This design was run with modified .lib files in place of the original ASAP7 PDK's. Gate delays, capacitances and power were changed (see the excerpt below), so these are not the results of the original ASAP7. The PDK's .lef, .gds and wire RC files are unchanged.

### src/rtl/cpu_pkg.sv
// Shared CPU definitions used by the fetch unit and its helpers.
//   - opcode constants seen by the fetch path
//   - NOP_WORD: IR contents while no instruction is held
//   - fetch_state_t: fetch sequencer states
package cpu_pkg;

  localparam logic [5:0] OP_RTYPE = 6'b000000;  // JR lives here when jump=1
  localparam logic [5:0] OP_J     = 6'b000010;
  localparam logic [5:0] OP_JAL   = 6'b000011;
  localparam logic [5:0] OP_BEQ   = 6'b000100;
  localparam logic [5:0] OP_BNE   = 6'b000101;
  localparam logic [5:0] OP_STALL = 6'b000110;
  localparam logic [5:0] OP_NOP   = 6'b111111;

  localparam logic [31:0] NOP_WORD = 32'hFC00_0000;

  typedef enum logic [1:0] {
    IDLE,
    FETCH,
    HOLD
  } fetch_state_t;

endpackage

### src/rtl/fetch_unit_if.sv
// Instruction memory req/ack read channel.
//   imem_req   : fetch request, held until imem_ack
//   imem_addr  : fetch address, stable while imem_req is high
//   imem_ack   : read data valid this cycle
//   imem_rdata : instruction word
// master = fetch unit, slave = instruction memory.
interface fetch_unit_if #(
  parameter int ADDR_W = 32
);
  logic              imem_req;
  logic [ADDR_W-1:0] imem_addr;
  logic              imem_ack;
  logic [31:0]       imem_rdata;

  modport master (output imem_req, imem_addr, input  imem_ack, imem_rdata);
  modport slave  (input  imem_req, imem_addr, output imem_ack, imem_rdata);
endinterface

### src/rtl/fetch_unit_next_pc.sv
// next_pc_calc: combinational next-PC selection for the fetch unit.
//   i_pc, i_ir          : current PC and instruction register
//   i_jump, i_beq, i_bne: decoder control
//   i_zero              : ALU zero flag
//   i_rs_data           : JR target
//   o_next_pc           : selected next PC (jump > branch > sequential)
//   o_misalign          : pulse, JR target had nonzero low bits
module next_pc_calc #(
  parameter int ADDR_W = 32
) (
  input  logic [ADDR_W-1:0] i_pc,
  input  logic [31:0]       i_ir,
  input  logic              i_jump,
  input  logic              i_beq,
  input  logic              i_bne,
  input  logic              i_zero,
  input  logic [ADDR_W-1:0] i_rs_data,
  output logic [ADDR_W-1:0] o_next_pc,
  output logic              o_misalign
);
  import cpu_pkg::*;

  logic [ADDR_W-1:0] w_pc4, w_jr, w_jtgt, w_boff;
  logic              w_taken;

  assign w_pc4  = i_pc + ADDR_W'(4);
  assign w_jr   = {i_rs_data[ADDR_W-1:2], 2'b00};
  // J/JAL keep the region bits [ADDR_W-1:28] of pc+4; masking rather than
  // slicing keeps this legal at the minimum width of 28.
  assign w_jtgt = (w_pc4 & ~ADDR_W'(28'hFFF_FFFF)) | ADDR_W'({i_ir[25:0], 2'b00});
  assign w_boff = {{(ADDR_W-18){i_ir[15]}}, i_ir[15:0], 2'b00};
  assign w_taken = (i_beq & i_zero) | (i_bne & ~i_zero);

  always_comb begin
    o_next_pc  = w_pc4;
    o_misalign = 1'b0;
    if (i_jump) begin
      if (i_ir[31:26] == OP_RTYPE) begin
        o_next_pc  = w_jr;
        o_misalign = |i_rs_data[1:0];
      end else begin
        o_next_pc  = w_jtgt;
      end
    end else if (w_taken) begin
      o_next_pc = w_pc4 + w_boff;
    end
  end

endmodule

### src/rtl/fetch_unit.sv
// fetch_unit: PC sequencer and instruction register feeding the decoder.
//   clk, rst       : clock, synchronous active-low reset
//   imem           : req/ack instruction memory channel (master side)
//   inc_pc, jump, branch_on_eq, branch_on_neq, zero, rs_data : next-PC inputs
//   instr/opcode/funct : IR and its decoder fields
//   pc, pc_plus4   : address of IR instruction and its link value
//   instr_valid    : IR holds a fetched instruction
//   misalign       : sticky, a JR target was not word aligned
module fetch_unit #(
  parameter int                ADDR_W   = 32,
  parameter logic [ADDR_W-1:0] RESET_PC = '0,
  parameter logic [31:0]       NOP_WORD = cpu_pkg::NOP_WORD
) (
  input  logic               clk,
  input  logic               rst,
  fetch_unit_if.master       imem,
  input  logic               inc_pc,
  input  logic               jump,
  input  logic               branch_on_eq,
  input  logic               branch_on_neq,
  input  logic               zero,
  input  logic [ADDR_W-1:0]  rs_data,
  output logic [31:0]        instr,
  output logic [5:0]         opcode,
  output logic [5:0]         funct,
  output logic [ADDR_W-1:0]  pc,
  output logic [ADDR_W-1:0]  pc_plus4,
  output logic               instr_valid,
  output logic               misalign
);
  import cpu_pkg::*;

  fetch_state_t      r_state;
  logic [1:0]        r_idle_cnt;
  logic [ADDR_W-1:0] r_pc;
  logic [31:0]       r_ir;
  logic              r_req, r_valid, r_mis;
  logic [ADDR_W-1:0] w_next_pc;
  logic              w_mis;

  next_pc_calc #(.ADDR_W(ADDR_W)) u_next_pc (
    .i_pc      (r_pc),
    .i_ir      (r_ir),
    .i_jump    (jump),
    .i_beq     (branch_on_eq),
    .i_bne     (branch_on_neq),
    .i_zero    (zero),
    .i_rs_data (rs_data),
    .o_next_pc (w_next_pc),
    .o_misalign(w_mis)
  );

  always_ff @(posedge clk) begin
    if (!rst) begin
      r_state    <= IDLE;
      r_idle_cnt <= 2'd0;
      r_pc       <= RESET_PC;
      r_ir       <= NOP_WORD;
      r_req      <= 1'b0;
      r_valid    <= 1'b0;
      r_mis      <= 1'b0;
    end else begin
      case (r_state)
        // The release edge plus one full IDLE cycle pass before the
        // request goes out, so it rises two edges after release.
        IDLE: begin
          if (r_idle_cnt == 2'd2) begin
            r_state <= FETCH;
            r_req   <= 1'b1;
          end else begin
            r_idle_cnt <= r_idle_cnt + 2'd1;
          end
        end
        FETCH: begin
          if (imem.imem_ack) begin
            r_ir    <= imem.imem_rdata;
            r_req   <= 1'b0;
            r_valid <= 1'b1;
            r_state <= HOLD;
          end
        end
        HOLD: begin
          // A stall opcode pins the instruction regardless of inc_pc.
          if (inc_pc && (r_ir[31:26] != OP_STALL)) begin
            r_pc    <= w_next_pc;
            r_ir    <= NOP_WORD;
            r_valid <= 1'b0;
            r_req   <= 1'b1;
            r_state <= FETCH;
            if (w_mis) r_mis <= 1'b1;
          end
        end
        default: r_state <= IDLE;
      endcase
    end
  end

  assign imem.imem_req  = r_req;
  assign imem.imem_addr = r_pc;
  assign instr       = r_ir;
  assign opcode      = r_ir[31:26];
  assign funct       = r_ir[5:0];
  assign pc          = r_pc;
  assign pc_plus4    = r_pc + ADDR_W'(4);
  assign instr_valid = r_valid;
  assign misalign    = r_mis;

endmodule

### src/flat_wrapper.sv
// flat-port wrapper written by rule: the top's interface ports become plain ports
module fetch_unit_flat import cpu_pkg::*;
#(
  parameter int                ADDR_W   = 32,
  parameter logic [ADDR_W-1:0] RESET_PC = '0,
  parameter logic [31:0]       NOP_WORD = cpu_pkg::NOP_WORD
)
  (clk, rst, inc_pc, jump, branch_on_eq, branch_on_neq, zero, rs_data, instr, opcode, funct, pc, pc_plus4, instr_valid, misalign, imem_imem_req, imem_imem_addr, imem_imem_ack, imem_imem_rdata);
  fetch_unit_if #(.ADDR_W(ADDR_W)) imem_i ();
  input  logic clk;
  input  logic rst;
  input  logic inc_pc;
  input  logic jump;
  input  logic branch_on_eq;
  input  logic branch_on_neq;
  input  logic zero;
  input  logic [ADDR_W-1:0] rs_data;
  output logic [31:0] instr;
  output logic [5:0] opcode;
  output logic [5:0] funct;
  output logic [ADDR_W-1:0] pc;
  output logic [ADDR_W-1:0] pc_plus4;
  output logic instr_valid;
  output logic misalign;
  output wire logic [$bits(imem_i.imem_req)-1:0] imem_imem_req;
  output wire logic [$bits(imem_i.imem_addr)-1:0] imem_imem_addr;
  input wire logic [$bits(imem_i.imem_ack)-1:0] imem_imem_ack;
  input wire logic [$bits(imem_i.imem_rdata)-1:0] imem_imem_rdata;
  assign imem_imem_req = imem_i.imem_req;
  assign imem_imem_addr = imem_i.imem_addr;
  assign imem_i.imem_ack = imem_imem_ack;
  assign imem_i.imem_rdata = imem_imem_rdata;
  fetch_unit #(.ADDR_W(ADDR_W), .RESET_PC(RESET_PC), .NOP_WORD(NOP_WORD)) u_core (.clk(clk), .rst(rst), .imem(imem_i), .inc_pc(inc_pc), .jump(jump), .branch_on_eq(branch_on_eq), .branch_on_neq(branch_on_neq), .zero(zero), .rs_data(rs_data), .instr(instr), .opcode(opcode), .funct(funct), .pc(pc), .pc_plus4(pc_plus4), .instr_valid(instr_valid), .misalign(misalign));
endmodule
### config.mk
export PLATFORM = asap7
export DESIGN_NAME = fetch_unit_flat
export DESIGN_NICKNAME = d
export VERILOG_FILES = /design/src/rtl/cpu_pkg.sv /design/src/rtl/fetch_unit_if.sv /design/src/rtl/fetch_unit_next_pc.sv /design/src/rtl/fetch_unit.sv /design/src/flat_wrapper.sv
export SDC_FILE = /design/constraint.sdc
export NUM_CORES = 1
export LEC_CHECK = 0
export ABC_AREA = 1
export BC_NLDM_LIB_FILES = /design/modified/asap7sc7p5t_AO_RVT_FF_nldm_211120.lib /design/modified/asap7sc7p5t_INVBUF_RVT_FF_nldm_220122.lib /design/modified/asap7sc7p5t_OA_RVT_FF_nldm_211120.lib /design/modified/asap7sc7p5t_SIMPLE_RVT_FF_nldm_211120.lib /design/modified/asap7sc7p5t_SEQ_RVT_FF_nldm_220123.lib
export BUFFER_PORTS_ARGS = -buffer_cell BUFx2_ASAP7_75t_R
export CAP_MARGIN = 40
export CORE_MARGIN = 2
export CORE_UTILIZATION = 30
export CORNER = BC
export CTS_CLUSTER_SIZE = 16
export DETAILED_ROUTE_END_ITERATION = 7
export PLACE_DENSITY_LB_ADDON = 0.08
export SYNTH_ARGS = -nofsm -noshare
export SYNTH_HDL_FRONTEND = slang
export SYNTH_SLANG_ARGS = --single-unit
### constraint.sdc
# times in ps, capacitances in fF
create_clock -name clk -period 365 [get_ports clk]
set_input_delay 91.25 -clock clk [delete_from_list [all_inputs] [get_ports clk]]
set_output_delay 91.25 -clock clk [all_outputs]
set_load 1 [all_outputs]
### asap7_excerpts/config.mk
# Excerpt of asap7/config.mk
# A value set with ?= is a default, which the design's own settings replace.
export DONT_USE_CELLS          = *x1p*_ASAP7* *xp*_ASAP7*
export DONT_USE_CELLS          += SDF* ICG*
export IO_PLACER_H             ?= M4
export IO_PLACER_V             ?= M5
export PLACE_DENSITY ?= 0.60
export MIN_ROUTING_LAYER       ?= M2
export MIN_CLK_ROUTING_LAYER   ?= M4
export MAX_ROUTING_LAYER       ?= M7
### asap7_excerpts/tech.lef
# Excerpt of asap7/lef/asap7_tech_1x_201209.lef
LAYER M1
  TYPE ROUTING ;
  DIRECTION VERTICAL ;
  PITCH 0.036 ;
  WIDTH 0.018 ;
END M1
LAYER M2
  TYPE ROUTING ;
  DIRECTION HORIZONTAL ;
  WIDTH 0.018 ;
  PITCH 0.045 0.036 ;
END M2
LAYER M3
  TYPE ROUTING ;
  DIRECTION VERTICAL ;
  PITCH 0.036 ;
  WIDTH 0.018 ;
END M3
LAYER M4
  TYPE ROUTING ;
  DIRECTION HORIZONTAL ;
  PITCH 0.048 ;
  WIDTH 0.024 ;
END M4
LAYER M5
  TYPE ROUTING ;
  DIRECTION VERTICAL ;
  PITCH 0.048 ;
  WIDTH 0.024 ;
END M5
LAYER M6
  TYPE ROUTING ;
  DIRECTION HORIZONTAL ;
  PITCH 0.064 ;
  WIDTH 0.032 ;
END M6
LAYER M7
  TYPE ROUTING ;
  DIRECTION VERTICAL ;
  PITCH 0.064 ;
  WIDTH 0.032 ;
  TYPE ROUTING ;
  DIRECTION VERTICAL ;
END M7
# Excerpt of asap7/lef/asap7sc7p5t_28_R_1x_220121a.lef
SITE asap7sc7p5t
  CLASS CORE ;
  SIZE 0.054 BY 0.270 ;
END asap7sc7p5t
### asap7_excerpts/setRC.tcl
# Excerpt of asap7/setRC.tcl
# Resistance in kohm and capacitance in fF, per um of wire. Final timing uses extracted values instead.
set_layer_rc -layer M2 -resistance 4.62311E-02 -capacitance 1.84542E-01
set_layer_rc -layer M3 -resistance 3.63251E-02 -capacitance 1.53955E-01
set_layer_rc -layer M4 -resistance 2.03083E-02 -capacitance 1.89434E-01
set_layer_rc -layer M5 -resistance 1.93005E-02 -capacitance 1.71593E-01
set_layer_rc -layer M6 -resistance 1.18619E-02 -capacitance 1.76146E-01
set_layer_rc -layer M7 -resistance 1.25311E-02 -capacitance 1.47030E-01
set_wire_rc -signal -resistance 3.23151E-02 -capacitance 1.73323E-01
set_wire_rc -clock -resistance 5.13971E-02 -capacitance 1.44549E-01
### asap7_excerpts/modified/cells.lib
/* Modified .lib (not the original ASAP7 values) */
/* Excerpt of the modified library that the flow read. It holds, for a selection of cell families,
   the type with the most instances after synthesis (run 1). It also covers part of the worst setup
   path after layout (run 1). Some of that path's arcs have their delay table, with only the index
   points near the path's slews and loads. The other tables are samples, cut to their first index
   points. All files have the units and conditions of the first. Other cells, attributes and tables
   are omitted. */
/* /design/modified/asap7sc7p5t_AO_RVT_FF_nldm_211120.lib (modified) */
library (asap7sc7p5t_AO_RVT_FF_nldm_211120) {
  delay_model : table_lookup;
  capacitive_load_unit (1,ff);
  leakage_power_unit : "1pW";
  time_unit : "1ps";
  voltage_unit : "1V";
  nom_voltage : 0.77;
  lu_table_template (delay_template_7x7_x1) {
    variable_1 : input_net_transition;
    variable_2 : total_output_net_capacitance;
  }
  cell (AO21x1_ASAP7_75t_R) {
    area : 0.08748;
    leakage_power () {
      value : 33.6262;
    }
    pin (Y) {
      direction : output;
      function : "(A1 * A2) + (B)";
      max_capacitance : 46.08;
      timing () {
        related_pin : "A1";
        timing_sense : positive_unate;
        timing_type : combinational;
        cell_rise (delay_template_7x7_x1) {
          index_1 ("5, 10");
          index_2 ("0.72, 1.44");
          values ( \
            "10.3366, 12.2435", \
            "11.0726, 12.9826" \
          );
        }
      }
    }
    pin (A1) {
      direction : input;
      capacitance : 0.76881;
      rise_capacitance : 0.76881;
      fall_capacitance : 0.75838;
    }
    pin (A2) {
      direction : input;
      capacitance : 0.786375;
      rise_capacitance : 0.786375;
      fall_capacitance : 0.786161;
    }
    pin (B) {
      direction : input;
      capacitance : 0.786734;
      rise_capacitance : 0.777254;
      fall_capacitance : 0.786734;
    }
  }
}
/* /design/modified/asap7sc7p5t_INVBUF_RVT_FF_nldm_220122.lib (modified) */
library (asap7sc7p5t_INVBUF_RVT_FF_nldm_211120) {
  lu_table_template (delay_template_7x7_x1) {
    variable_1 : input_net_transition;
    variable_2 : total_output_net_capacitance;
  }
  cell (BUFx2_ASAP7_75t_R) {
    area : 0.0729;
    leakage_power () {
      value : 41.7497;
    }
    pin (Y) {
      direction : output;
      function : "A";
      max_capacitance : 92.16;
      timing () {
        related_pin : "A";
        timing_sense : positive_unate;
        timing_type : combinational;
        cell_rise (delay_template_7x7_x1) {
          index_1 ("10, 20, 40");
          index_2 ("1.44, 2.88");
          values ( \
            "9.91875, 11.5105", \
            "11.8043, 13.3861", \
            "14.3642, 15.997" \
          );
        }
      }
    }
    pin (A) {
      direction : input;
      capacitance : 0.513567;
      rise_capacitance : 0.513567;
      fall_capacitance : 0.513268;
    }
  }
  cell (INVx1_ASAP7_75t_R) {
    area : 0.04374;
    leakage_power () {
      value : 12.7203;
    }
    pin (Y) {
      direction : output;
      function : "!A";
      max_capacitance : 46.08;
    }
    pin (A) {
      direction : input;
      capacitance : 0.670042;
      rise_capacitance : 0.670004;
      fall_capacitance : 0.670042;
    }
  }
  cell (INVx4_ASAP7_75t_R) {
    area : 0.08748;
    pin (Y) {
      direction : output;
      function : "!A";
      max_capacitance : 184.32;
      timing () {
        related_pin : "A";
        timing_sense : negative_unate;
        timing_type : combinational;
        cell_rise (delay_template_7x7_x1) {
          index_1 ("40, 80");
          index_2 ("2.88, 5.76");
          values ( \
            "7.76174, 10.5287", \
            "10.4031, 14.182" \
          );
        }
      }
    }
    pin (A) {
      direction : input;
      capacitance : 2.54143;
      rise_capacitance : 2.54143;
      fall_capacitance : 2.53782;
    }
  }
}
/* /design/modified/asap7sc7p5t_OA_RVT_FF_nldm_211120.lib (modified) */
library (asap7sc7p5t_OA_RVT_FF_nldm_211120) {
  lu_table_template (delay_template_7x7_x1) {
    variable_1 : input_net_transition;
    variable_2 : total_output_net_capacitance;
  }
  power_lut_template (power_template_7x7_x1) {
    variable_1 : input_transition_time;
    variable_2 : total_output_net_capacitance;
  }
  cell (OAI21x1_ASAP7_75t_R) {
    area : 0.11664;
    leakage_power () {
      value : 55.8605;
    }
    pin (Y) {
      direction : output;
      function : "(!A1 * !A2) + (!B)";
      max_capacitance : 46.08;
      timing () {
        related_pin : "A1";
        timing_sense : negative_unate;
        timing_type : combinational;
        cell_rise (delay_template_7x7_x1) {
          index_1 ("5, 10, 20");
          index_2 ("0.72, 1.44, 2.88");
          values ( \
            "4.6507, 5.81942, 8.08067", \
            "5.56901, 6.71939, 8.98756", \
            "7.10156, 8.52445, 10.9541" \
          );
        }
      }
      internal_power () {
        related_pin : "B";
        when : "(!A1 * A2)";
        rise_power (power_template_7x7_x1) {
          index_1 ("5, 10, 20");
          index_2 ("0.72, 1.44");
          values ( \
            "0.641113, 0.65351", \
            "0.626261, 0.633742", \
            "0.626439, 0.632116" \
          );
        }
      }
    }
    pin (A1) {
      direction : input;
      capacitance : 1.2516;
      rise_capacitance : 1.2516;
      fall_capacitance : 1.23717;
    }
    pin (A2) {
      direction : input;
      capacitance : 1.08971;
      rise_capacitance : 1.08839;
      fall_capacitance : 1.08971;
    }
    pin (B) {
      direction : input;
      capacitance : 1.39268;
      rise_capacitance : 1.39205;
      fall_capacitance : 1.39268;
    }
  }
}
/* /design/modified/asap7sc7p5t_SIMPLE_RVT_FF_nldm_211120.lib (modified) */
library (asap7sc7p5t_SIMPLE_RVT_FF_nldm_250407) {
  lu_table_template (delay_template_7x7) {
    variable_1 : input_net_transition;
    variable_2 : total_output_net_capacitance;
  }
  power_lut_template (power_template_7x7) {
    variable_1 : input_transition_time;
    variable_2 : total_output_net_capacitance;
  }
  cell (AND2x2_ASAP7_75t_R) {
    area : 0.08748;
    cell_leakage_power : 48.4364;
    leakage_power () {
      value : 48.4364;
    }
    pin (Y) {
      direction : output;
      function : "(A * B)";
      max_capacitance : 92.16;
      internal_power () {
        related_pin : "B";
        rise_power (power_template_7x7) {
          index_1 ("5, 10");
          index_2 ("1.44, 2.88, 5.76");
          values ( \
            "0.56015, 0.578855, 0.596859", \
            "0.55168, 0.56803, 0.587856" \
          );
        }
      }
    }
    pin (A) {
      direction : input;
      capacitance : 0.684288;
      rise_capacitance : 0.684288;
      fall_capacitance : 0.670626;
    }
    pin (B) {
      direction : input;
      capacitance : 0.698183;
      rise_capacitance : 0.697128;
      fall_capacitance : 0.698183;
    }
  }
  cell (AND3x1_ASAP7_75t_R) {
    area : 0.08748;
    pin (Y) {
      direction : output;
      function : "(A * B * C)";
      max_capacitance : 46.08;
      timing () {
        related_pin : "A";
        timing_sense : positive_unate;
        timing_type : combinational;
        cell_rise (delay_template_7x7) {
          index_1 ("20, 40");
          index_2 ("1.44, 2.88");
          values ( \
            "11.6749, 13.9925", \
            "13.4633, 15.8407" \
          );
        }
      }
    }
    pin (A) {
      direction : input;
      capacitance : 0.79052;
      rise_capacitance : 0.789431;
      fall_capacitance : 0.79052;
    }
    pin (B) {
      direction : input;
      capacitance : 0.741061;
      rise_capacitance : 0.741061;
      fall_capacitance : 0.727544;
    }
    pin (C) {
      direction : input;
      capacitance : 0.780955;
      rise_capacitance : 0.780955;
      fall_capacitance : 0.766508;
    }
  }
  cell (FAx1_ASAP7_75t_R) {
    area : 0.20412;
    cell_leakage_power : 62.5349;
    leakage_power () {
      value : 62.5349;
    }
    pin (CON) {
      direction : output;
      function : "(!A * !B) + (!A * !CI) + (!B * !CI)";
      max_capacitance : 46.08;
      timing () {
        related_pin : "A";
        timing_sense : negative_unate;
        timing_type : combinational;
        cell_rise (delay_template_7x7) {
          index_1 ("5, 10, 20");
          index_2 ("0.72, 1.44");
          values ( \
            "10.3941, 13.1912", \
            "11.3963, 14.2028", \
            "13.2296, 16.0359" \
          );
        }
      }
    }
    pin (SN) {
      direction : output;
      function : "(A * B * !CI) + (A * !B * CI) + (!A * B * CI) + (!A * !B * !CI)";
      max_capacitance : 46.08;
    }
    pin (A) {
      direction : input;
      capacitance : 2.57453;
      rise_capacitance : 2.57453;
      fall_capacitance : 2.57216;
    }
    pin (B) {
      direction : input;
      capacitance : 2.82489;
      rise_capacitance : 2.82077;
      fall_capacitance : 2.82489;
    }
    pin (CI) {
      direction : input;
      capacitance : 2.08063;
      rise_capacitance : 2.07779;
      fall_capacitance : 2.08063;
    }
  }
  cell (NAND2x1_ASAP7_75t_R) {
    area : 0.08748;
    cell_leakage_power : 36.5114;
    leakage_power () {
      value : 36.5114;
    }
    pin (Y) {
      direction : output;
      function : "(!A) + (!B)";
      max_capacitance : 46.08;
      timing () {
        related_pin : "A";
        timing_sense : negative_unate;
        timing_type : combinational;
        cell_rise (delay_template_7x7) {
          index_1 ("5, 10, 20");
          index_2 ("0.72, 1.44");
          values ( \
            "6.9019, 8.68391", \
            "8.36064, 10.1533", \
            "10.9419, 13.0749" \
          );
        }
      }
    }
    pin (A) {
      direction : input;
      capacitance : 1.19767;
      rise_capacitance : 1.19767;
      fall_capacitance : 1.16029;
    }
    pin (B) {
      direction : input;
      capacitance : 1.19941;
      rise_capacitance : 1.19762;
      fall_capacitance : 1.19941;
    }
  }
  cell (NOR2x1_ASAP7_75t_R) {
    area : 0.08748;
    cell_leakage_power : 23.3952;
    leakage_power () {
      value : 23.3952;
    }
    pin (Y) {
      direction : output;
      function : "(!A * !B)";
      max_capacitance : 46.08;
      timing () {
        related_pin : "A";
        timing_sense : negative_unate;
        timing_type : combinational;
        cell_rise (delay_template_7x7) {
          index_1 ("5, 10");
          index_2 ("0.72, 1.44");
          values ( \
            "5.49154, 7.02048", \
            "6.47794, 8.05568" \
          );
        }
      }
    }
    pin (A) {
      direction : input;
      capacitance : 0.99139;
      rise_capacitance : 0.958003;
      fall_capacitance : 0.99139;
    }
    pin (B) {
      direction : input;
      capacitance : 1.00481;
      rise_capacitance : 1.00481;
      fall_capacitance : 1.00303;
    }
  }
  cell (OR2x2_ASAP7_75t_R) {
    area : 0.08748;
    cell_leakage_power : 56.6035;
    leakage_power () {
      value : 56.6035;
    }
    pin (Y) {
      direction : output;
      function : "(A) + (B)";
      max_capacitance : 92.16;
      timing () {
        related_pin : "A";
        timing_sense : positive_unate;
        timing_type : combinational;
        cell_rise (delay_template_7x7) {
          index_1 ("5, 10, 20");
          index_2 ("1.44, 2.88");
          values ( \
            "11.5698, 13.4776", \
            "12.834, 14.7368", \
            "15.2166, 17.1194" \
          );
        }
      }
    }
    pin (A) {
      direction : input;
      capacitance : 0.637272;
      rise_capacitance : 0.623277;
      fall_capacitance : 0.637272;
    }
    pin (B) {
      direction : input;
      capacitance : 0.634967;
      rise_capacitance : 0.634967;
      fall_capacitance : 0.634333;
    }
  }
  cell (TIELOx1_ASAP7_75t_R) {
    area : 0.04374;
    cell_leakage_power : 0.872046;
    leakage_power () {
      value : 0.872046;
    }
    pin (L) {
      direction : output;
      function : "0";
    }
  }
  cell (XOR2x2_ASAP7_75t_R) {
    area : 0.16038;
    cell_leakage_power : 91.4776;
    leakage_power () {
      value : 91.4776;
    }
    pin (Y) {
      direction : output;
      function : "(A * !B) + (!A * B)";
      max_capacitance : 92.16;
      timing () {
        related_pin : "A";
        timing_sense : non_unate;
        timing_type : combinational;
        cell_rise (delay_template_7x7) {
          index_1 ("10, 20, 40");
          index_2 ("2.88, 5.76");
          values ( \
            "19.5909, 22.7651", \
            "21.4334, 24.6096", \
            "24.1407, 27.3087" \
          );
        }
      }
    }
    pin (A) {
      direction : input;
      capacitance : 1.10537;
      rise_capacitance : 1.01978;
      fall_capacitance : 1.10537;
    }
    pin (B) {
      direction : input;
      capacitance : 1.20073;
      rise_capacitance : 1.20073;
      fall_capacitance : 1.19347;
    }
  }
}
/* /design/modified/asap7sc7p5t_SEQ_RVT_FF_nldm_220123.lib (modified) */
library (asap7sc7p5t_SEQ_RVT_FF_nldm_220123) {
  lu_table_template (delay_template_7x7) {
    variable_1 : input_net_transition;
    variable_2 : total_output_net_capacitance;
  }
  power_lut_template (passive_power_template_7x1) {
    variable_1 : input_transition_time;
  }
  cell (DFFHQNx1_ASAP7_75t_R) {
    area : 0.2916;
    leakage_power () {
      value : 120.558;
    }
    pin (QN) {
      direction : output;
      function : "IQN";
      max_capacitance : 46.08;
      timing () {
        related_pin : "CLK";
        timing_sense : non_unate;
        timing_type : rising_edge;
        cell_fall (delay_template_7x7) {
          index_1 ("5, 10, 20, 40");
          index_2 ("2.88, 5.76, 11.52");
          values ( \
            "31.1741, 37.8191, 48.9023", \
            "32.3212, 38.9655, 50.0377", \
            "34.3537, 41.0001, 52.095", \
            "37.2936, 43.9399, 55.027" \
          );
        }
      }
    }
    pin (CLK) {
      direction : input;
      capacitance : 0.438488;
      rise_capacitance : 0.434657;
      fall_capacitance : 0.438488;
      internal_power () {
        when : "(!D * !QN)";
        fall_power (passive_power_template_7x1) {
          index_1 ("5, 10, 20");
          values ( \
            "0.802932, 0.796451, 0.790682" \
          );
        }
      }
    }
    pin (D) {
      direction : input;
      capacitance : 0.521934;
      rise_capacitance : 0.521934;
      fall_capacitance : 0.520175;
    }
    ff (IQN,IQNN) {
      clocked_on : "CLK";
      next_state : "!D";
    }
  }
}
# results with the modified .lib
* Word level (Yosys, flattened, before mapping)
Cells that the tools add are included.
** Cells by class
- Add/subtract/negate cells :: 3
- Bitwise gates (word level) :: 6
- Eq/ne operators :: 7
- Mux-type cells :: 19
- Reductions and logical operators :: 12
** Operator list (count)
- $mux 32 :: 5
- $pmux 32 s2 :: 1
- $add 32x3->32 const B :: 1
- $add 32x32->32 :: 1
- $or 32x28->32 :: 1
- $reduce_and 3->1 :: 3
- $mux 1 :: 7
- $logic_not 6->1 :: 1
- $mux 2 :: 3
- $ne 6x3->1 const B :: 1
- $pmux 2 s3 :: 1
- $eq 2x2->1 const B :: 2
- $ne 2x1->1 const B :: 2
- $reduce_and 2->1 :: 2
- $reduce_and 4->1 :: 1
- $pmux 1 s3 :: 1
- $reduce_bool 3->1 :: 1
- $add 2x1->2 const B :: 1
- $and 1x1->1 :: 2
- $eq 2x1->1 const B :: 1
- $logic_not 2->1 :: 1
- $ne 2x2->1 const B :: 1
- $not 1->1 :: 2
- $pmux 1 s2 :: 1
- other kinds (4) :: 4
** Storage, ports and cells
- Bits in registers :: 71
- Output and inout bits :: 143
- Bits of input ports :: 72
- Word-level logic and storage cells :: 54

* Logic depth before layout (Yosys ltp)
Gate-level depths: netlist (run 1).
- Depth in word-level cells :: 5
- Mapped depth :: 20

* Hierarchy
Synthesis (run 1) repeated with hierarchy kept, for this count alone.
** Unflattened totals
- Cells, all modules :: 1372
- Area total of the unflattened synthesis :: 137.285 µm²
** Modules (own cells, without submodules)
- next_pc_calc :: area each 69.211 µm², instances 1, cells an instance 746
- fetch_unit :: area each 68.074 µm², instances 1, cells an instance 626

* Worst setup path after synthesis (run 1)
No wires, ideal clock.
- Kind :: flip-flop to output port
- Start point :: reg u_core.r_pc[5], in the netlist u_core.imem.imem_addr[5]
- End point :: out pc_plus4[31]
- Cell stages (with the launch flop) :: 7
- Path slack :: 151.4 ps
- Path buffers :: 1
- Required time :: 273.8 ps
- Arrival time :: 122.3 ps
- Cells stage by stage :: DFFHQNx1 -> NOR2x1 -> AND3x2 -> AND4x1 -> BUFx3 -> AND3x1 -> XOR2x2
** Between the ends
- Word-level cells in the longest chain between the ends :: 1
** Ends and longest elaborated chain
- start: declaration :: line fetch_unit.sv:35 : logic [ADDR_W-1:0] r_pc;
- start signal: assignment :: line fetch_unit.sv:85 : r_pc <= w_next_pc;
- $add 32x3->32 :: line fetch_unit.sv:104 : assign pc_plus4 = r_pc + ADDR_W'(4);
- end: declaration :: line flat_wrapper.sv:22 : output logic [ADDR_W-1:0] pc_plus4;
Every way passes these cells.

* Final worst setup path (run 1)
- Start point :: reg u_core.r_pc[2], in the netlist u_core.imem.imem_addr[2]
- End point :: out pc_plus4[31]
Same word-level chain as after synthesis.

* The excerpt's cells in the synthesized netlist (run 1)
** Instances and area
- INVx1 :: count 177, area 7.742 µm²
- OAI21x1 :: count 151, area 17.613 µm²
- AND2x2 :: count 144, area 12.597 µm²
- NOR2x1 :: count 116, area 10.148 µm²
- BUFx2 :: count 96, area 6.998 µm²
- AO21x1 :: count 70, area 6.124 µm²
- DFFHQNx1 :: count 69, area 20.120 µm²
- AND3x1 :: count 59, area 5.161 µm²
- NAND2x1 :: count 31, area 2.712 µm²
- XOR2x2 :: count 17, area 2.726 µm²
- OR2x2 :: count 3, area 0.262 µm²
- FAx1 :: count 2, area 0.408 µm²
- INVx4 :: count 1, area 0.087 µm²
- TIELOx1 :: count 1, area 0.044 µm²
- other types (22) :: count 189, area 22.861 µm²
- all cells :: count 1126, area 115.605 µm²

* Slew, load and delay along the final worst setup path (run 1)
Extracted parasitics: loads include the wires, and delays are computed at the effective capacitance, not at the whole load.
** Start of the path
- Kind :: flip-flop to output port
- Launch clock arrival :: 31.7 ps
** Arcs
- DFFHQNx1 :: arc CLK -> QN, edges rise -> fall, input wire delay 0.0 ps, slew at the input 11.9 ps, fanout 7, output load 9.79 fF, cell delay 46.3 ps, output arrival 78.0 ps
- INVx4 :: arc A -> Y, edges fall -> rise, input wire delay 1.7 ps, slew at the input 46.2 ps, fanout 4, output load 3.71 fF, cell delay 8.9 ps, output arrival 88.6 ps
- AND3x4 :: arc A -> Y, edges rise -> rise, input wire delay 0.3 ps, slew at the input 11.2 ps, fanout 7, output load 8.51 fF, cell delay 13.0 ps, output arrival 101.9 ps
- AND2x4 :: arc B -> Y, edges rise -> rise, input wire delay 1.2 ps, slew at the input 11.3 ps, fanout 9, output load 8.25 fF, cell delay 10.1 ps, output arrival 113.2 ps
- AND4x1 :: arc B -> Y, edges rise -> rise, input wire delay 1.0 ps, slew at the input 9.5 ps, fanout 9, output load 10.67 fF, cell delay 24.8 ps, output arrival 139.0 ps
- AND3x1 :: arc A -> Y, edges rise -> rise, input wire delay 3.0 ps, slew at the input 39.1 ps, fanout 2, output load 2.55 fF, cell delay 15.1 ps, output arrival 157.1 ps
- XOR2x2 :: arc A -> Y, edges rise -> rise, input wire delay 0.2 ps, slew at the input 10.7 ps, fanout 4, output load 3.47 fF, cell delay 20.2 ps, output arrival 177.5 ps
- BUFx2 :: arc A -> Y, edges rise -> rise, input wire delay 0.2 ps, slew at the input 10.9 ps, fanout 1, output load 1.22 fF, cell delay 9.8 ps, output arrival 187.6 ps
** End of the path
- Arrival time :: 187.7 ps
- Required time :: 273.8 ps
- Path slack :: 86.0 ps

# results with the modified .lib
==> out/results.tsv, run 1 <==
metric	value	unit
# IOs	215	
TritonCTS Buffers	9	
Final Cell Area	130.2	sq um
commonest non-fill, non-tap cells in the layout	209 x BUFx2, 177 x INVx1, 151 x OAI21x1	
CP required	274	ps
FP Rows	72	
CTS tree	done	
P per Cell Area	9807	nW/um^2
outcome	finished, final reports clean	
GR Util All Layers	7.995	%
max cap viols	0	
first-pass GRT wire length	5489	microns
static leakage	0.04883	uW
FF+latch count, synth	69	
Final Max Slew Viols	0	
clock sink count	69	
complex-gate fraction of the synthesized area	33.66	%
Seq/Total Area, Yosys	17.40	%
root buf cell	BUFx4	
DRC	0	
RSZ-0062 raised after global routing	no	
Tmin final	279.0	ps
Routed WL	3802	microns
Post-synth ARST share	0	%
CTS clock-pin slew for the worst setup and hold paths	12	ps
worst skew pair latency	33	ps
Primary FF master, synth	DFFHQNx1	
post-synthesis xor/xnor area fraction	3.670	%
IO Port Bufs	208	
clk buf depth	2	
Cell Area, Placed	128.2	sq um
Die W	23.63	microns
Worst-Margin Slew	117.1	ps
CP Capture Type	primary output	
Fillers	2042	
Die Ht	23.63	microns
area of the multi-input gates	78.95	sq um
syn avg cell area	0.1027	sq um
Max Clock Freq	3585	MHz
leading cell type in the layout, fill and taps excluded	BUFx2	
YS warnings	1	
proportion of layout cells with a drive suffix above 1	39.49	%
post-synth cell types	36	
WL per Instance	2.716	microns
Core Area	380.0	sq um
vias in the first global route	8846	
startpoint class of the critical path	register	
Worst Path Max Fanout	9	
vias per cell	6.924	
cell count after synthesis	1126	
Setup-failing EPs final	0	
Final Hold Vio Count	0	
Final Skew	3.027	ps
CTS resizes	0	
final period utilization	76.43	%
mapped cell area	115.6	sq um
RD Place Congestion	0.5766	
pin count of the biggest net entering global routing	46	
gr ovfl total	0	
IR drop worst, VDD	2803	uV
TNS Setup	0	ps
H-Tree Depth	3	
total setup buffers inserted after CTS	0	
synthesis-to-layout area growth	12.62	%
Final #Nets	1325	
Final ANT Viol Nets	0	
combined flip-flop and latch cell area	20.12	sq um
Antenna Cells	0	
largest family of logic cells by synthesized area	compound AO/OA/AOI/OAI gates	
critical path class	register to primary output	
Tightest Hold Check Type	register to register	
initial DRC count	132	
hpwl dp	3160	microns
Simple-Gate Fraction of Synth Area	30.61	%
via count	9693	
adder-cell share of the synthesized area	0.3531	%
TritonRoute pass-1 iters	3	
CTS hold repair buffers	0	
Slew headroom	63.42	%
total die area	558.4	sq um
CP arrival	188	ps
Initial Util	30.42	%
## kinds of logic (layout without fill, tap and decap cells)
kind of cell / after synthesis / after routing
other cells: 1 / 6
buf+inv: 291 / 416
simple gates: 386 / 386
compound gates: 351 / 351
flops: 69 / 69
xor+xnor: 26 / 26
fa+ha+maj: 2 / 2
## worst max-delay path, stage by stage (launching register included)
cell      delay (ps)
DFFHQNx1          46
INVx4              9
AND3x4            13
AND2x4            10
AND4x1            25
AND3x1            15
XOR2x2            20
BUFx2             10
## registers in the layout (all words and copies together) (netlist names)
name                   flops
u_core.imem.imem_req       1
u_core.r_idle_cnt          2
u_core.instr              32
u_core.r_state             2
u_core.instr_valid         1
u_core.imem.imem_addr     30
u_core.misalign            1
## metrics by stage
| step | instances | utilization, % | hold slack (ps) | total power (uW) | setup slack (ps) |
|---|---|---|---|---|---|
| floorplan | 1131 | - | 29.45 | 896.0 | 151.4 |
| global placement | 1382 | 33.59 | 29.77 | 1010 | 109.1 |
| detailed placement | 1384 | 33.72 | 29.67 | 1009 | 112.1 |
| CTS | 1400 | 34.26 | 30.06 | 1288 | 83.85 |
| global route | 1400 | 34.26 | 32.00 | 1323 | 76.15 |
| finish | 1400 | 34.26 | 29.95 | 1277 | 86.03 |
## routing by layer
layer	vias up	global-route usage, %	wire (microns)
M2	5246	18.80	1640
M3	488	14.94	1676
M4	142	3.197	339
M6	0	0	0
M7	-	0	0
M1	3817	-	-
M5	0	2.056	146
## cells in the mapped netlist, types with 2 or more instances
master	instances	area share (%)
AND2x2	144	11
OR4x1	2	0.18
OA211x2	6	0.61
AND4x1	6	0.53
AND5x1	2	0.20
AOI21x1	23	2.3
FAx1	2	0.35
INVx2	2	0.10
NOR2x1	116	8.8
INVx1	177	6.7
AND3x2	3	0.26
XNOR2x1	2	0.30
AND3x4	5	0.88
OA21x2	61	5.4
AO22x1	32	3.6
OR2x2	3	0.23
XNOR2x2	4	0.55
DFFHQNx1	69	17
BUFx6f	4	0.50
OAI21x1	151	15
NAND2x1	31	2.3
AOI221x1	4	0.71
AND2x4	7	0.88
NAND2x2	2	0.25
XOR2x2	17	2.4
AND3x1	59	4.5
BUFx2	96	6.1
AO221x1	3	0.38
NOR2x2	5	0.63
AO21x1	70	5.3
XOR2x1	3	0.45
BUFx3	11	0.83
## layout make-up
type,count,share of cell area (%)
Clock inverter,3,0.1792
Tap cell,144,3.225
Sequential cell,69,15.45
Clock buffer,13,1.389
Inverter,180,6.103
Tie cell,6,0.2016
Timing Repair Buffer,220,12.81
Multi-Input combinational cell,765,60.64
## worst paths after layout
| kind | start | endpoint | slack [ps] | cells past startpoint |
|---|---|---|---|---|
| min | u_core.imem.imem_req | u_core.imem.imem_req | 30 | 3 |
| min reg2reg | u_core.imem.imem_req | u_core.imem.imem_req | 30 | 3 |
| max reg2reg | u_core.imem.imem_addr[2] | u_core.imem.imem_addr[21] | 129 | 15 |
| max | u_core.imem.imem_addr[2] | pc_plus4[31] | 86 | 7 |
## power by group
group	switching [uW]	internal (uW)	leakage, uW	total [uW]
logic	274	291	0.0391	565
registers	42.0	387	0.00889	429
clock network	107	176	0.000799	283
total	424	853	0.0488	1280
No activity file was read; power rests on OpenSTA's default activity.
==> run 2, diff against run 1 <==
--- a/config.mk
+++ b/config.mk
@@ -5,7 +5,7 @@
 export SDC_FILE = /design/constraint.sdc
 export NUM_CORES = 1
 export LEC_CHECK = 0
-export ABC_AREA = 1
+export ABC_AREA = 0
 export BC_NLDM_LIB_FILES = /design/modified/asap7sc7p5t_AO_RVT_FF_nldm_211120.lib /design/modified/asap7sc7p5t_INVBUF_RVT_FF_nldm_220122.lib /design/modified/asap7sc7p5t_OA_RVT_FF_nldm_211120.lib /design/modified/asap7sc7p5t_SIMPLE_RVT_FF_nldm_211120.lib /design/modified/asap7sc7p5t_SEQ_RVT_FF_nldm_220123.lib
 export BUFFER_PORTS_ARGS = -buffer_cell BUFx2_ASAP7_75t_R
 export CAP_MARGIN = 40
==> constraint.sdc (replaced) <==
# times in ps, capacitances in fF
create_clock -name clk -period 235 [get_ports clk]
set_input_delay 58.75 -clock clk [delete_from_list [all_inputs] [get_ports clk]]
set_output_delay 58.75 -clock clk [all_outputs]
set_load 1 [all_outputs]
# results with the modified .lib
==> run 2 against run 1 <==
The flow now finishes with violations (negative setup slack). Clock power increased by 37%. Design area increased by 18%. Final cell count increased by 9.2%. Sequential cell count unchanged. Utilization increased by 9.4 points. Sequential power increased by 41%. Total power increased by 42%. Clock skew decreased by 0.82 ps. Non-clock buffer count increased by 296. Worst setup slack got worse by 140 ps. Synthesized cell count decreased by 13%. Critical path depth increased by 9. Critical path type is now register to register. Largest power group unchanged.
==> out/results.tsv, run 2 <==
metric	value	unit	change
WL per Instance	2.605	microns	-4.1%
Die W	22.96	microns	-2.8%
setup ws final	-54.36	ps	-140.4 ps
RD Place Congestion	0.5803		+0.64%
root buf cell	BUFx4		
Initial Util	30.63	%	+0.20 points
top-area cell type share of the netlist area	18.66	%	+1.3 points
worst skew pair latency	32	ps	about the same
max FFs per register	32		unchanged
post-synth top area cell	DFFHQNx1		
commonest cells in the netlist	112 x BUFx2, 104 x AO21x1, 94 x INVx1		
DRC	0		unchanged
P_int	1286	uW	+51%
failing checks	negative setup slack		
CTS hold repair buffers	0		unchanged
Core Area	352.1	sq um	-7.3%
worst path cell trace	BUFx3 -> XNOR2x2 -> FAx1 -> BUFx3 -> FAx1 -> OR4x1 -> AO32x1 -> AO22x2 -> OA33x2 -> AO211x2 -> AO21x2 -> AO21x2 -> AO21x1 -> AO21x1 -> XOR2x2 -> AO32x1		
vias per cell	7.021		+1.4%
outcome	complete, but fails checks		
proportion of layout cells with a drive suffix above 1	59.17	%	+20 points
critical path's largest stage delay	29	ps	-17 ps
commonest non-fill, non-tap cells in the layout	246 x BUFx3, 186 x BUFx2, 101 x AO21x1		
Final Hold Vio Count	0		unchanged
Reg-to-Reg End	u_core.imem.imem_addr[31]		
startpoint class of the critical path	register		
max cap viols	0		unchanged
Final #Nets	1460		+10%
mapped cell area	107.8	sq um	-6.7%
Routed WL	3983	microns	+4.8%
critical path class	register to register		
vias in the first global route	9786		+11%
CP Capture Type	register		
Worst-Margin Slew	111.9	ps	-5.146 ps
hpwl dp	3158	microns	about the same
post-synth cell types	46		+28%
synthesis-to-layout area growth	42.51	%	
Post-synth ARST share	0	%	unchanged
GR Util All Layers	8.786	%	+0.79 points
fin util	43.64	%	+9.4 points
CP arrival	315	ps	+127 ps
Setup-failing EPs final	50		+50
Sw Ratio	29.30	%	-3.9 points
top cells by area, synth	DFFHQNx1 19%, XNOR2x2 8.6%, AO21x1 8.4%		
Fillers	1957		-4.2%
Final Max Slew Viols	0		unchanged
IR drop worst, VDD	3701	uV	+32%
Antenna Cells	0		unchanged
reg2reg start	u_core.imem.imem_addr[2]		
static leakage	0.07410	uW	+52%
total die area	527.1	sq um	-5.6%
final period utilization	123.1	%	
hold path depth	2		-1
YS warnings	1		unchanged
clk buf depth	2		unchanged
TritonCTS Buffers	9		unchanged
Flop pwr share	33.3	%	-0.3 points
Die Ht	22.96	microns	-2.8%
Slowest-stage cell, CP	DFFHQNx1		
Final ANT Viol Nets	0		unchanged
CP required	261	ps	-13 ps
leading cell type in the layout, fill and taps excluded	BUFx3		
# IOs	215		unchanged
FF+latch count, synth	69		unchanged
initial DRC count	204		+55%
Max Clock Freq	3456	MHz	
first-pass GRT wire length	5806	microns	+5.8%
IO Port Bufs	208		unchanged
RSZ-0062 raised after global routing	yes		
Slew headroom	65.03	%	+1.6 points
P per Cell Area	11840	nW/um^2	+21%
FP Rows	69		-4.2%
clock network fraction of total power	21.4	%	-0.8 points
Placement Setup Slack	-51.86	ps	-164.0 ps
Comb power frac	45.3	%	+1.0 points
CTS tree	done		
worst reg2reg setup slack	-54	ps	-183 ps
Worst Path Max Fanout	4		-5
area of the multi-input gates	75.36	sq um	-4.5%
Worst R2R Path Depth	16		+1
origin of the worst min-delay path	u_core.misalign		
Seq/Total Area, Yosys	18.66	%	+1.3 points
Hold Path End	u_core.misalign		
combined flip-flop and latch cell area	20.12	sq um	unchanged
via count	10740		+11%
Final Skew	2.203	ps	-0.8242 ps
TritonRoute pass-1 iters	4		+1
gr ovfl total	0		unchanged
P_sw	533.0	uW	+26%
Tmin final	289.4	ps	
most common cell in the synthesized netlist	BUFx2		
pin count of the biggest net entering global routing	52		+13%
CTS clock-pin slew for the worst setup and hold paths	12	ps	about the same
Primary FF master, synth	DFFHQNx1		
Tightest Hold Check Type	register to register		
syn avg cell area	0.1101	sq um	+7.3%
clock sink count	69		unchanged
H-Tree Depth	3		unchanged
cell count after synthesis	979		-13%
==> run 2: kinds of logic after synthesis <==
kind of cell | after synthesis | share of synthesized area [%]
xor gates and xnor gates | 62 | 9.221
and+or+nand+nor | 334 | 29.11
AOI/OAI and AO/OA | 286 | 29.35
DFF | 69 | 18.66
other | 1 | 0.04056
adders and majority gates | 6 | 0.8653
buffers and inverters | 221 | 12.75
==> run 2: metal layers <==
metal / share of wire [%] / routed length [microns] / track usage (%)
M6: 0 / 0 / 0
M7: 0 / 0 / 0
M5: 2.9 / 117 / 1.891
M2: 43 / 1706 / 20.78
M3: 44 / 1745 / 16.19
M4: 10 / 413 / 3.990
==> run 2: worst max-delay path by stage <==
stage | startpoint | end | slack [ps] | depth (start not counted)
after detailed placement | u_core.imem.imem_addr[2] | u_core.imem.imem_addr[31] | -52 | 16
after global placement | u_core.imem.imem_addr[2] | u_core.imem.imem_addr[31] | -48 | 16
final | u_core.imem.imem_addr[2] | u_core.imem.imem_addr[31] | -54 | 16
after global routing | u_core.imem.imem_addr[2] | u_core.imem.imem_addr[31] | -62 | 16
after CTS | u_core.imem.imem_addr[2] | u_core.imem.imem_addr[31] | -51 | 16
after floorplan | u_core.imem.imem_addr[2] | u_core.imem.imem_addr[31] | -75 | 16
==> run 2: repair_timing <==
| item | in CTS | in global routing |
|---|---|---|
| endpoints found under the setup margin | 48 | 50 |
| setup buffers | 75 | 27 |
| pin swaps | 60 | 62 |
| gates resized for setup | 147 | 31 |
==> run 2: through the flow <==
stage               hold slack [ps]  cells  cell area, sq um  total power [uW]  TNS, ps
finish                        31.43   1529             153.7              1820    -1496
floorplan                     31.51    984             108.2              1159   -790.7
detailed placement            31.61   1423             137.5              1391   -967.6
global route                  32.30   1529             153.7              1873    -1867
CTS                           31.54   1512             151.3              1819    -1744
global placement              30.59   1423             137.5              1392   -907.8
==> run 2: layout make-up <==
class                      instances  area share (%)
tie                                6          0.1708
sequential                        69           13.09
clock buffer                      13           1.015
tap                              138           2.619
multi-input combinational        688           49.04
clock inverter                     3          0.1233
timing repair buffer             516           31.01
inverter                          96           2.932
==> run 2: power groups by stage <==
stage          combinational [uW]  sequential [uW]  clock (uW)
5_1_grt                       857              610         406
3_5_place_dp                  769              622           0
4_1_cts                       821              607         391
6_report                      824              607         389
2_1_floorplan                 547              612           0
3_3_place_gp                  769              623           0
==> run 2: critical path, delay by kind of cell (launching register included) <==
family	cells	cell delay (ps)
buffers and inverters	2	22
adders and majority gates	2	28
DFF	1	29
AOI/OAI and AO/OA	9	143
xor gates and xnor gates	2	36
and+or+nand+nor	1	23
==> run 3, diff against run 2 <==
--- a/config.mk
+++ b/config.mk
@@ -9,7 +9,8 @@
 export BC_NLDM_LIB_FILES = /design/modified/asap7sc7p5t_AO_RVT_FF_nldm_211120.lib /design/modified/asap7sc7p5t_INVBUF_RVT_FF_nldm_220122.lib /design/modified/asap7sc7p5t_OA_RVT_FF_nldm_211120.lib /design/modified/asap7sc7p5t_SIMPLE_RVT_FF_nldm_211120.lib /design/modified/asap7sc7p5t_SEQ_RVT_FF_nldm_220123.lib
 export BUFFER_PORTS_ARGS = -buffer_cell BUFx2_ASAP7_75t_R
 export CAP_MARGIN = 40
-export CORE_MARGIN = 2
+export CORE_ASPECT_RATIO = 1.4
+export CORE_MARGIN = 0.75
 export CORE_UTILIZATION = 30
 export CORNER = BC
 export CTS_CLUSTER_SIZE = 16
@@ -17,4 +18,6 @@
 export PLACE_DENSITY_LB_ADDON = 0.08
 export SYNTH_ARGS = -nofsm -noshare
 export SYNTH_HDL_FRONTEND = slang
+export SYNTH_HIERARCHICAL = 1
+export SYNTH_MINIMUM_KEEP_SIZE = 0
 export SYNTH_SLANG_ARGS = --single-unit
# results with the modified .lib
==> run 3 against run 2 <==
The run still ends with negative setup slack unresolved. Count of clock-buffer cells in the layout is 3 lower. Worst hold slack better by 4.0 ps. Utilization is 2.6 points lower. First-iteration DRC count is 18% higher. Sequential cell count is 2 higher. Non-clock buffer count is 27 higher. Clock skew is 0.39 ps higher. Design area is 14% higher. Critical path type unchanged. Highest routed layer unchanged.
==> out/results.tsv, run 3 <==
metric	value	unit	change
Final Hold Vio Count	0		unchanged
reg2reg start	u_core/imem.imem_addr[2]		
Seq/Total Area, Yosys	16.01	%	-2.7 points
setup ws final	-37.17	ps	+17.20 ps
worst reg2reg setup slack	-37	ps	+17 ps
Die W	19.05	microns	-17%
vias in the first global route	11410		+17%
worst skew pair latency	29	ps	-4 ps
Worst Setup SP	u_core/imem.imem_addr[2]		
CTS clock-pin slew for the worst setup and hold paths	10	ps	-3 ps
Tightest Hold Check Type	register to register		
Final ANT Viol Nets	0		unchanged
post-synth top area cell	DFFHQNx1		
Final #Nets	1638		+12%
CP required	259	ps	-2 ps
root buf cell	BUFx8		
static leakage	0.08003	uW	+8.0%
leading cell type in the layout, fill and taps excluded	BUFx3		
gr ovfl total	0		unchanged
commonest non-fill, non-tap cells in the layout	318 x BUFx3, 190 x BUFx2, 111 x AND2x2		
DRC	0		unchanged
Core Area	425.2	sq um	+21%
CP arrival	296	ps	-19 ps
via count	11930		+11%
max cap viols	0		unchanged
P per Cell Area	11850	nW/um^2	about the same
proportion of layout cells with a drive suffix above 1	64.37	%	+5.2 points
Setup-failing EPs final	44		-12%
Die Ht	26.07	microns	+14%
RD Place Congestion	0.5844		+0.71%
origin of the worst min-delay path	u_core/imem.imem_req		
outcome	complete, but fails checks		
RSZ-0062 raised after global routing	yes		
H-Tree Depth	3		unchanged
IR drop worst, VDD	3622	uV	-2.1%
critical path class	register to register		
post-synth cell types	48		+4.3%
syn avg cell area	0.1134	sq um	+2.9%
CP Capture Type	register		
Slew headroom	65.78	%	+0.76 points
CTS hold repair buffers	0		unchanged
FP Rows	90		+30%
GR Util All Layers	10.90	%	+2.1 points
failing checks	negative setup slack		
first-pass GRT wire length	6601	microns	+14%
pin count of the biggest net entering global routing	44		-15%
Final Max Slew Viols	0		unchanged
CTS tree	done		
startpoint class of the critical path	register		
hpwl dp	3698	microns	+17%
Fillers	2377		+21%
WL per Instance	2.589	microns	-0.62%
Final Skew	2.593	ps	+0.3898 ps
top-area cell type share of the netlist area	16.01	%	-2.7 points
cell count after synthesis	1141		+17%
syn nets	1215		
Tmin final	272.2	ps	-17.20 ps
FF+latch count, synth	71		+2.9%
Worst Path Max Fanout	4		unchanged
Max Clock Freq	3674	MHz	+6.3%
Routed WL	4528	microns	+14%
TritonCTS Buffers	9		unchanged
final period utilization	115.8	%	-7.3 points
Placement Setup Slack	-49.61	ps	+2.248 ps
commonest cells in the netlist	114 x BUFx2, 112 x AND2x2, 106 x INVx1		
mapped cell area	129.3	sq um	+20%
most common cell in the synthesized netlist	BUFx2		
IO Port Bufs	214		+2.9%
total die area	496.5	sq um	-5.8%
synthesis-to-layout area growth	35.04	%	
Worst-Margin Slew	109.5	ps	-2.419 ps
fin util	41.08	%	-2.6 points
vias per cell	6.821		-2.8%
Antenna Cells	0		unchanged
initial DRC count	241		+18%
TritonRoute pass-1 iters	4		unchanged
top cells by area, synth	DFFHQNx1 16%, XNOR2x2 8.9%, AND2x2 7.6%		
Initial Util	30.42	%	-0.20 points
clock sink count	71		+2.9%
clk buf depth	2		unchanged
Post-synth ARST share	0	%	unchanged
YS warnings	34		+33
# IOs	215		unchanged
Primary FF master, synth	DFFHQNx1		
run 3: cell types whose count changed after synthesis, moves of 14 or more:
| cell | before | now |
|---|---|---|
| AO21x1 | 104 | 72 |
| XOR2x2 | 4 | 18 |
| AOI211x1 | 4 | 18 |
| OR2x2 | 24 | 54 |
| OA21x2 | 37 | 53 |
| XNOR2x2 | 58 | 72 |
| OA211x2 | 45 | 60 |
| NOR2x1 | 39 | 16 |
| AND2x2 | 66 | 112 |
run 3: timing repair:
item | in CTS | in global routing
pin swaps | 63 | 30
setup endpoints to repair | 40 | 46
gates resized for setup | 61 | 11
cloned | 1 | 0
setup buffers | 32 | 5
run 3: final timing paths:
path,cells after the start,end
worst max-delay path,17,u_core/imem.imem_addr[19]
worst min-delay path,2,u_core/imem.imem_req
worst max register to register,17,u_core/imem.imem_addr[19]
worst min register to register,2,u_core/imem.imem_req
run 3: layer usage:
layer | vias up | global-route usage (%) | wire [microns]
M4 | 99 | 2.281 | 236
M6 | 0 | 0 | 0
M3 | 483 | 26.33 | 2535
M5 | 0 | 2.171 | 116
M1 | 4750 | - | -
M2 | 6598 | 21.19 | 1639
M7 | - | 0 | 0
run 3: cells by family (layout without fill, tap and decap cells):
family                   Yosys count  after routing  share of synthesized area [%]
AND/OR/NAND/NOR                  445            446                          33.12
AO/OA/AOI/OAI                    282            282                          26.12
buffers and inverters            238            665                          11.79
XOR/XNOR                          95             95                          11.84
flip-flops                        71             71                          16.01
adder cells (fa/ha/maj)           10             10                          1.127
run 3: worst max-delay path, stage by stage, from the launching register on:
cell and delay, ps:
DFFHQNx2 32, INVx2 8, XNOR2x2 20, FAx1 11, BUFx3 12, FAx1 12, INVx1 6, MAJx2 12
MAJx2 13, AO221x1 17, AO221x2 20, AO211x2 20, BUFx3 9, XNOR2x2 19, AO21x1 14, AO31x2 12
OR2x2 12, OA211x2 15
run 3: final cells by class:
cell class	instances	area [sq um]	share of cell area [%]
clock buffer	10	1.750	1.002
clock inverter	6	0.4957	0.2838
inverter	106	4.768	2.730
multi-input combinational	833	94.93	54.35
sequential	71	20.72	11.86
tap	180	5.249	3.005
timing repair buffer	543	46.74	26.76
run 3: report_power, final:
| part | internal, uW | switching (uW) |
|---|---|---|
| sequential | 591 | 23.6 |
| clock | 285 | 193 |
| combinational | 571 | 405 |
run 3: metrics by stage:
stage	total power [uW]	instances	TNS [ps]	instance area (sq um)	hold WS, ps
detailed placement	1594	1697	-706.9	166.8	34.30
finish	2069	1749	-836.2	174.7	35.42
global route	2125	1749	-1122	174.7	36.30
floorplan	1284	1141	-555.9	130.5	33.40
CTS	2080	1746	-909.8	173.9	35.16
global placement	1595	1697	-685.3	166.8	34.80
